<file path="src/rtl/muldiv_unit.sv">
// RV M-extension iterative multiply/divide: radix-2 shift-add and restoring divide.
// Define MULDIV_FASTPATH_EN to retire zero/overflow/div-by-zero cases without iterating.
module muldiv_unit #(
  parameter int XLEN = 32
) (
  input  logic            clk,
  input  logic            rst,
  input  logic            start,
  input  logic [2:0]      op,
  input  logic [XLEN-1:0] a,
  input  logic [XLEN-1:0] b,
  input  logic            abort,
  output logic            busy,
  output logic            done,
  output logic [XLEN-1:0] result
);

  localparam int CW = $clog2(XLEN) + 1;

  localparam logic [1:0] IDLE = 2'd0;
  localparam logic [1:0] CALC = 2'd1;
  localparam logic [1:0] DONE = 2'd2;

  // {hit, value} for cases whose result does not come from the datapath
  function automatic logic [XLEN:0] special(
    input logic [2:0]      f,
    input logic [XLEN-1:0] x,
    input logic [XLEN-1:0] y
  );
    logic [XLEN-1:0] smin;
    logic [XLEN:0]   r;
    smin = '0;
    smin[XLEN-1] = 1'b1;
    r = '0;
    if (f[2]) begin
      if (y == '0)
        r = {1'b1, f[1] ? x : {XLEN{1'b1}}};
      else if (!f[0] && x == smin && y == {XLEN{1'b1}})
        r = {1'b1, f[1] ? {XLEN{1'b0}} : x};
    end else if (x == '0 || y == '0) begin
      r = {1'b1, {XLEN{1'b0}}};
    end
    return r;
  endfunction

  logic [1:0]        state_q, state_d;
  logic [CW-1:0]     cnt_q, cnt_d;
  logic [2:0]        op_q, op_d;
  logic [XLEN-1:0]   a_q, a_d;
  logic [XLEN-1:0]   b_q, b_d;
  logic [XLEN-1:0]   m_q, m_d;
  logic [2*XLEN-1:0] p_q, p_d;
  logic              neg_q, neg_d;
  logic [XLEN-1:0]   res_q, res_d;

  logic              accept;
  logic              sa_in, sb_in, neg_in;
  logic [XLEN-1:0]   abs_a, abs_b;
  logic [XLEN:0]     sum;
  logic [2*XLEN-1:0] mul_nx;
  logic [XLEN:0]     rs;
  logic [XLEN-1:0]   diff;
  logic              borrow;
  logic [2*XLEN-1:0] div_nx;
  logic [2*XLEN-1:0] step;
  logic [2*XLEN-1:0] prod;
  logic [XLEN-1:0]   quo, rem;
  logic [XLEN:0]     fin_spec;
  logic [XLEN-1:0]   fin_res;
`ifdef MULDIV_FASTPATH_EN
  logic [XLEN:0]     acc_spec;
  assign acc_spec = special(op, a, b);
`endif

  assign accept = start & ~abort & (state_q != CALC);

  assign sa_in  = a[XLEN-1] & ~(op[0] & (op[1] | op[2]));
  assign sb_in  = b[XLEN-1] & ~((~op[2] & op[1]) | (op[2] & op[0]));
  assign neg_in = (op[2] & op[1]) ? sa_in : (sa_in ^ sb_in);
  assign abs_a  = sa_in ? -a : a;
  assign abs_b  = sb_in ? -b : b;

  assign sum    = {1'b0, p_q[2*XLEN-1:XLEN]}
                + ({(XLEN+1){p_q[0]}} & {1'b0, m_q});
  assign mul_nx = {sum, p_q[XLEN-1:1]};

  assign rs     = {p_q[2*XLEN-1:XLEN], p_q[XLEN-1]};
  assign borrow = rs < {1'b0, m_q};
  assign diff   = rs[XLEN-1:0] - m_q;
  assign div_nx = borrow
                ? {rs[XLEN-1:0], p_q[XLEN-2:0], 1'b0}
                : {diff, p_q[XLEN-2:0], 1'b1};

  assign step = op_q[2] ? div_nx : mul_nx;

  // Sign is applied only to the final iteration's magnitude
  assign prod     = neg_q ? -step : step;
  assign quo      = neg_q ? -step[XLEN-1:0] : step[XLEN-1:0];
  assign rem      = neg_q ? -step[2*XLEN-1:XLEN] : step[2*XLEN-1:XLEN];
  assign fin_spec = special(op_q, a_q, b_q);

  always_comb begin
    fin_res = '0;
    if (fin_spec[XLEN])
      fin_res = fin_spec[XLEN-1:0];
    else if (op_q[2])
      fin_res = op_q[1] ? rem : quo;
    else if (op_q[1:0] == 2'b00)
      fin_res = prod[XLEN-1:0];
    else
      fin_res = prod[2*XLEN-1:XLEN];
  end

  always_comb begin
    state_d = state_q;
    cnt_d   = cnt_q;
    op_d    = op_q;
    a_d     = a_q;
    b_d     = b_q;
    m_d     = m_q;
    p_d     = p_q;
    neg_d   = neg_q;
    res_d   = res_q;
    if (abort) begin
      state_d = IDLE;
    end else if (state_q == CALC) begin
      p_d   = step;
      cnt_d = cnt_q + CW'(1);
      if (cnt_q == CW'(XLEN - 1)) begin
        state_d = DONE;
        res_d   = fin_res;
      end
    end else if (accept) begin
      op_d    = op;
      a_d     = a;
      b_d     = b;
      neg_d   = neg_in;
      cnt_d   = '0;
      m_d     = op[2] ? abs_b : abs_a;
      p_d     = {{XLEN{1'b0}}, op[2] ? abs_a : abs_b};
      state_d = CALC;
`ifdef MULDIV_FASTPATH_EN
      if (acc_spec[XLEN]) begin
        state_d = DONE;
        res_d   = acc_spec[XLEN-1:0];
      end
`endif
    end else begin
      state_d = IDLE;
    end
  end

  always_ff @(posedge clk) begin
    if (rst) begin
      state_q <= IDLE;
      cnt_q   <= '0;
      op_q    <= '0;
      a_q     <= '0;
      b_q     <= '0;
      m_q     <= '0;
      p_q     <= '0;
      neg_q   <= 1'b0;
      res_q   <= '0;
    end else begin
      state_q <= state_d;
      cnt_q   <= cnt_d;
      op_q    <= op_d;
      a_q     <= a_d;
      b_q     <= b_d;
      m_q     <= m_d;
      p_q     <= p_d;
      neg_q   <= neg_d;
      res_q   <= res_d;
    end
  end

  assign busy   = (state_q == CALC);
  assign done   = (state_q == DONE);
  assign result = res_q;

endmodule

</file>
<file path="config.mk">
export PLATFORM = ihp-sg13g2
export DESIGN_NAME = muldiv_unit
export DESIGN_NICKNAME = d
export VERILOG_FILES = /design/src/rtl/muldiv_unit.sv
export SDC_FILE = /design/constraint.sdc
export NUM_CORES = 1
export LEC_CHECK = 0
export ABC_AREA = 0
export BUFFER_PORTS_ARGS = -buffer_cell sg13g2_buf_4
export CAP_MARGIN = 20
export CORE_UTILIZATION = 60
export CTS_CLUSTER_SIZE = 8
export DETAILED_ROUTE_END_ITERATION = 7
export PLACE_DENSITY = 0.77
export SYNTH_ARGS = -nofsm -noshare
export SYNTH_HDL_FRONTEND = slang
export SYNTH_SLANG_ARGS = --single-unit
</file>
<file path="constraint.sdc">
create_clock -name clk -period 4.02 [get_ports clk]
set_input_delay 0.603 -clock clk [delete_from_list [all_inputs] [get_ports clk]]
set_output_delay 0.603 -clock clk [all_outputs]
set_load 0.05 [all_outputs]
</file>
==> impl_metrics.json, run 1 <==
{
  "critPathRequiredTime_ps": 4190,
  "holdPathStages": 2,
  "wl_metal4_mm": 11.83,
  "antenna_cells": 0,
  "placed_area_um2": 40540,
  "setup_viol": 0,
  "die_w_um": 289.4,
  "post_synth.cell_area_avg_um2": 12.01,
  "synth_comb_area_leader": "simple AND/OR/NAND/NOR gates",
  "final_util_pct": 66.32,
  "max_freq_mhz": 263.9,
  "fin_nets": 3550,
  "critPathCaptureType": "flip-flop",
  "track_usage_pct": 15.99,
  "grt-ovfl-total": 0,
  "maxUsedRoutingLayer": "Metal5",
  "synth_seq_area_share_pct": 25.74,
  "grt_pass1_vias": 22620,
  "period_share_pct": 94.27,
  "cts-buffers-inserted": 31,
  "routedWlPerCell_um": 30.34,
  "num_io_pins": 105,
  "drt-vias-per-instance": 7.020,
  "area_delta_synth_final_pct": 8.196,
  "drive_gt1_share_pct": 4.885,
  "cts.path.max_buffers": 3,
  "critPathSlowestCell": "nor4_1",
  "grt_max_degree": 9,
  "firstDrtPassIters": 7,
  "gp_routability_congestion": 0.6209,
  "synth_cell_type_count": 37,
  "worstPathArrival_ps": 3960,
  "p_clk_share_pct": 30.1,
  "die_area_um2": 83750,
  "setup.worst_path.start_class": "flip-flop",
  "critPathKind": "reg2reg",
  "postCtsHoldBufs": 0,
  "hpwl_mm": 87.94,
  "slew-limit-headroom_pct": 71.33,
  "core_um2": 63350,
  "drv_cap": 0,
  "grt_pass1_wl_mm": 158.9,
  "switchingPower_uw": 1452,
  "start_util_pct": 61.29,
  "path_clk_slew_ps": 30,
  "synth_area_um2": 38830,
  "cellLeakagePower_uw": 1.516,
  "combPwrFrac_pct": 20.0,
  "synth_top_area_share_pct": 25.74,
  "critPathBufInv": 4,
  "slew_viol_final": 0,
  "power_density_nw_per_um2": 138.3,
  "synth_largest_area_cell": "dfrbpq_1",
  "fin_worst_skew_ps": 11.51,
  "synth.area.top_cells": "dfrbpq_1, a21oi_1, nor2_1, nand2_1, o21ai_1",
  "synth_compound_area_share_pct": 20.76,
  "drc": 0,
  "power_switching_share_pct": 25.00,
  "irDropWorstVdd_v": 0.004537,
  "rows": 66,
  "synthCells": 3232,
  "final_area_um2": 42010,
  "status": "finished clean",
  "ant_nets": 0,
  "htree_num_levels": 2,
  "hold_path_class": "reg2reg",
  "die_h_um": 289.4,
  "tapCellCount": 0,
  "rr_worst_depth": 20,
  "clock-root-buffer": "buf_8",
  "port-buffer-count": 104,
  "path_depth": 20,
  "drt-metal2-wl_mm": 48.49,
  "synth_warnings": 1,
  "path_cells": "buf_1, buf_1, buf_1, nand2_1, xnor2_1, nor4_2, a221oi_1, nand4_1, nand4_1, nand4_1, xnor2_1, nor4_1, a21oi_1, nor4_1, buf_1, nand3_1, a21oi_1, xnor2_1, a21oi_1, a21oi_1",
  "crit_fanout": 8,
  "wl_metal3_mm": 44.94,
  "period_minus_slack_ps": 3790,
  "crit_path_max_incr_delay_ps": 410,
  "first_iter_violations": 2433,
  "power_frac_seq_pct": 49.9,
  "synth-xor-area-share_pct": 7.477,
  "worst_pin_slew_ps": 718.8,
  "cts_sinks": 204,
  "cp_top_family": "simple AND/OR/NAND/NOR gates",
  "rsz0062_at_grt": "false",
  "drv_fanout": 0,
  "yosys-mux-area-fraction_pct": 3.926,
  "ys_ff_latch": 204,
  "hold_viol_final": 0,
  "postRouteWirelength_mm": 105.6,
  "synth_simple_gate_area_share_pct": 31.56,
  "fin_tns_setup_ps": 0,
  "antenna_found_initial": 0,
  "p_int_uw": 4355,
  "dr_total_vias": 24430,
  "cts_tree": "done",
  "clk_latency_ps": 320
}
## metal layers
layer	track usage (%)	vias to the layer above
Metal5	0	-
Metal4	1.942	54
Metal3	24.16	1619
Metal2	39.68	11310
Metal1	-	11450
## placed cells by master (no fill, tap or decap), types with 4 or more instances in the layout
cell type  Yosys  layout
xor2_1        66      66
buf_8         11       5
nor4_1        64      63
nand2_1      362     362
a221oi_1      70      70
or4_1         21      21
a22oi_1       74      74
nand3b_1      15      15
nand3_1       63      63
buf_2         78       8
xnor2_1      134     134
nor3_2         4       5
and4_1        14      14
mux2_1        84      84
buf_4         23     105
nor3_1       117     116
and2_1        58      58
and3_1        18      18
o21ai_1      281     281
nor2b_1       59      59
inv_1         95      95
buf_16         2      28
nand2b_1      94      94
a21oi_2        4       4
tiehi          1     204
buf_1        299     311
dfrbpq_1     204     204
or3_1         21      21
a21oi_1      343     343
nor2_1       398     398
or2_1         41      41
nand4_1       60      60
a21o_1        41      41
nor2b_2        5       5
nor4_2         6       7
## cell usage after synthesis
master / instances
a21o_1: 41
a21oi_1: 343
a21oi_2: 4
a221oi_1: 70
a22oi_1: 74
and2_1: 58
and3_1: 18
and4_1: 14
buf_1: 299
buf_16: 2
buf_2: 78
buf_4: 23
buf_8: 11
dfrbpq_1: 204
inv_1: 95
inv_2: 1
mux2_1: 84
nand2_1: 362
nand2b_1: 94
nand2b_2: 1
nand3_1: 63
nand3b_1: 15
nand4_1: 60
nor2_1: 398
nor2b_1: 59
nor2b_2: 5
nor3_1: 117
nor3_2: 4
nor4_1: 64
nor4_2: 6
o21ai_1: 281
or2_1: 41
or3_1: 21
or4_1: 21
tiehi: 1
xnor2_1: 134
xor2_1: 66
## layout make-up
type                            instances  area (um2)
Sequential cell                       204        9994
Tie cell                              204        1481
Timing Repair Buffer                  424        3854
Inverter                               96       524.4
Clock buffer                           33        1388
Fill cell                            3408       21340
Clock inverter                          1       10.89
Multi-Input combinational cell       2518       24760
## repair_timing
action | CTS | global route
setup buffers | 0 | 7
setup endpoints to repair | 0 | 10
resized for setup | 0 | 3
## worst reg2reg max path, stage by stage (launching register included)
cell	delay, ps
dfrbpq_1	250
buf_1	160
buf_1	180
buf_1	150
nand2_1	110
xnor2_1	160
nor4_2	90
a221oi_1	270
nand4_1	350
nand4_1	130
nand4_1	150
xnor2_1	190
nor4_1	150
a21oi_1	140
nor4_1	410
buf_1	180
nand3_1	110
a21oi_1	150
xnor2_1	130
a21oi_1	90
a21oi_1	110
## cells by family after synthesis
family,count (synthesis)
flip-flops,204
buffers and inverters,509
AND/OR/NAND/NOR,1421
AO/OA/AOI/OAI,813
multiplexers,84
other,1
XOR/XNOR,200
## stage by stage
stage               std cells  total power (uW)  setup slack, ps  hold slack (ps)
floorplan                3435              3736            983.4            285.1
global placement         3439              4012            333.9            301.1
detailed placement       3439              4038            259.2            301.4
CTS                      3473              5772            239.2            308.8
global route             3480              5991            3.624            329.2
finish                   3480              5809            230.5            310.0
## power groups by stage
| stage | clock, uW | sequential, uW | combinational [uW] |
|---|---|---|---|
| finish | 1750 | 2900 | 1160 |
| global route | 1830 | 2900 | 1260 |
| global placement | 0 | 2920 | 1100 |
| floorplan | 0 | 2880 | 854 |
| detailed placement | 0 | 2920 | 1120 |
| CTS | 1750 | 2890 | 1130 |
## sequential cells by signal, indices dropped and copies added, names as in the netlist
register,cells
neg_q,1
result,32
cnt_q,6
op_q,3
state_q,2
m_q,32
p_q,64
a_q,32
b_q,32
## path summary, 6_finish.rpt
path / end / slack, ps / start
setup / recovery: result[27] / 230 / p_q[0]
hold / removal: a_q[21] / 310 / a_q[21]
setup reg to reg: result[27] / 230 / p_q[0]
hold reg to reg: a_q[21] / 310 / a_q[21]
Power figures use the tool's default switching activity.
==> run 2, diff against run 1 <==
BUFFER_PORTS_ARGS = -buffer_cell sg13g2_buf_2   (was -buffer_cell sg13g2_buf_4)
==> impl_metrics.json, run 2 (synthesized netlist as in run 1, its figures left out) <==
{
  "postRouteWirelength_mm": 105.9,
  "max_freq_mhz": 254.8,
  "critPathKind": "reg2reg",
  "ant_nets": 0,
  "cp_top_family": "compound AO/OA/AOI/OAI gates",
  "critPathCaptureType": "flip-flop",
  "routedWlPerCell_um": 30.39,
  "drive_gt1_share_pct": 4.966,
  "num_io_pins": 105,
  "firstDrtPassIters": 6,
  "grt_pass1_vias": 22330,
  "min_to": "a_q[22]",
  "hold_path_class": "reg2reg",
  "crit_path_max_incr_delay_ps": 250,
  "critPathRequiredTime_ps": 4180,
  "fin_nets": 3554,
  "antenna_cells": 0,
  "core_um2": 63350,
  "slew_viol_final": 0,
  "top_register": "p_q",
  "drv_fanout": 0,
  "critPathBufInv": 6,
  "fin_worst_skew_ps": 15.10,
  "crit_top_cell": "buf_1",
  "start_util_pct": 61.29,
  "grt_pass1_wl_mm": 158.3,
  "die_area_um2": 83750,
  "path_cells": "buf_1, nor2b_1, a21o_1, a221oi_1, nand3b_1, a21o_1, a221oi_1, buf_2, buf_2, buf_1, buf_1, nor2_1, mux2_1, nor4_1, a21oi_1, nor4_1, buf_1, nand4_1, mux2_1, nand2_1, a21o_1, a21oi_1",
  "final_util_pct": 65.49,
  "setup.worst_path.start_class": "flip-flop",
  "drv_cap": 0,
  "min_from": "a_q[22]",
  "critPathSlowestCell": "a21oi_1",
  "r2r_start": "p_q[41]",
  "hpwl_mm": 87.61,
  "setup_viol": 0,
  "rsz0062_at_grt": "false",
  "antenna_found_initial": 0,
  "irDropWorstVdd_v": 0.005314,
  "status": "finished clean",
  "path_depth": 22,
  "p_clk_share_pct": 30.0,
  "port-buffer-count": 104,
  "clk_latency_ps": 310,
  "cellLeakagePower_uw": 1.536,
  "power_frac_seq_pct": 50.1,
  "cts-buffers-inserted": 31,
  "final_cell_mix": "nor2_1, nand2_1, a21oi_1",
  "fin_tns_setup_ps": 0,
  "p_int_uw": 4342,
  "grt_max_degree": 9,
  "largest_reg_flops": 64,
  "grt-ovfl-total": 0,
  "placed_area_um2": 39970,
  "period_minus_slack_ps": 3924,
  "drt-vias-per-instance": 7.085,
  "r2r_end": "result[27]",
  "crit_fanout": 8,
  "cts_sinks": 204,
  "wl_metal3_mm": 45.02,
  "power_density_nw_per_um2": 139.5,
  "rr_worst_depth": 22,
  "cts_tree": "done",
  "first_iter_violations": 2678,
  "drt-metal2-wl_mm": 48.45,
  "hold_viol_final": 0,
  "cts.path.max_buffers": 3,
  "path_clk_slew_ps": 30,
  "postCtsHoldBufs": 0,
  "whs_ps": 312.3,
  "rows": 66,
  "period_share_pct": 97.61,
  "tapCellCount": 0,
  "holdPathStages": 2,
  "worstPathArrival_ps": 4090,
  "htree_num_levels": 2,
  "track_usage_pct": 15.96,
  "area.sequential_um2": 9994,
  "final_area_um2": 41490,
  "fillerInstances": 3435,
  "slew-limit-headroom_pct": 77.24,
  "die_w_um": 289.4,
  "wl_metal4_mm": 11.81,
  "clock-root-buffer": "buf_8",
  "drc": 0,
  "final_common_cell": "nor2_1",
  "switchingPower_uw": 1442,
  "power_switching_share_pct": 24.93,
  "reg2reg_slack_ps": 100,
  "gp_routability_congestion": 0.6117,
  "combPwrFrac_pct": 19.9,
  "multi_input_area_um2": 24750,
  "dr_total_vias": 24690,
  "worst_pin_slew_ps": 570.7,
  "die_h_um": 289.4,
  "area_delta_synth_final_pct": 6.846
}
## run 2: cell count changes in the layout (fill, tap and decap cells not counted)
cell / before / now
buf_4: 105 / 4
nor4_1: 63 / 64
buf_2: 8 / 113
nor4_2: 7 / 6
## run 2: worst reg2reg max path, stage by stage, from the launching register on
cell and delay [ps]:
dfrbpq_1 230, buf_1 160, nor2b_1 130, a21o_1 160, a221oi_1 190, nand3b_1 150
a21o_1 200, a221oi_1 170, buf_2 160, buf_2 150, buf_1 200, buf_1 170
nor2_1 70, mux2_1 140, nor4_1 130, a21oi_1 250, nor4_1 190, buf_1 190
nand4_1 200, mux2_1 200, nand2_1 70, a21o_1 150, a21oi_1 120
## run 2: layout make-up
cell class,count,share of cell area [%]
Sequential cell,204,24.09
Timing Repair Buffer,428,8.052
Clock inverter,1,0.02624
Multi-Input combinational cell,2518,59.65
Clock buffer,33,3.346
Tie cell,204,3.569
Inverter,96,1.264
## run 2: routing by layer
metal,global-route usage [%],share of wire [%],vias up
Metal2,39.88,46,11420
Metal1,-,-,11460
Metal5,0.1550,0.59,-
Metal3,23.99,43,1755
Metal4,1.594,11,52
## run 2: worst max path at each step
stage / to / from / slack, ps
floorplan: p_q[30] / a[0] / 980
global placement: result[14] / p_q[41] / 360
detailed placement: result[14] / p_q[41] / 270
CTS: result[14] / p_q[41] / 240
global route: result[27] / p_q[41] / 6
finish: result[27] / p_q[41] / 100
## run 2: metrics by stage
stage | total power (uW) | setup WS, ps | instances
final | 5785 | 95.96 | 3484
after global routing | 5957 | 5.601 | 3484
after CTS | 5743 | 237.1 | 3473
after detailed placement | 4019 | 271.1 | 3439
after global placement | 3992 | 360.2 | 3439
after floorplan | 3736 | 983.4 | 3435
## run 2: power by group through the flow
stage | sequential, uW | combinational (uW) | clock (uW)
final | 2900 | 1150 | 1730
after global routing | 2900 | 1240 | 1810
after CTS | 2900 | 1110 | 1740
after detailed placement | 2920 | 1100 | 0
after global placement | 2920 | 1080 | 0
after floorplan | 2880 | 854 | 0
## run 2: timing repair
action / CTS / global route
hold endpoints to repair: 0 / 0
setup endpoints to repair: 0 / 14
gates resized for setup: 0 / 1
setup buffers: 0 / 11
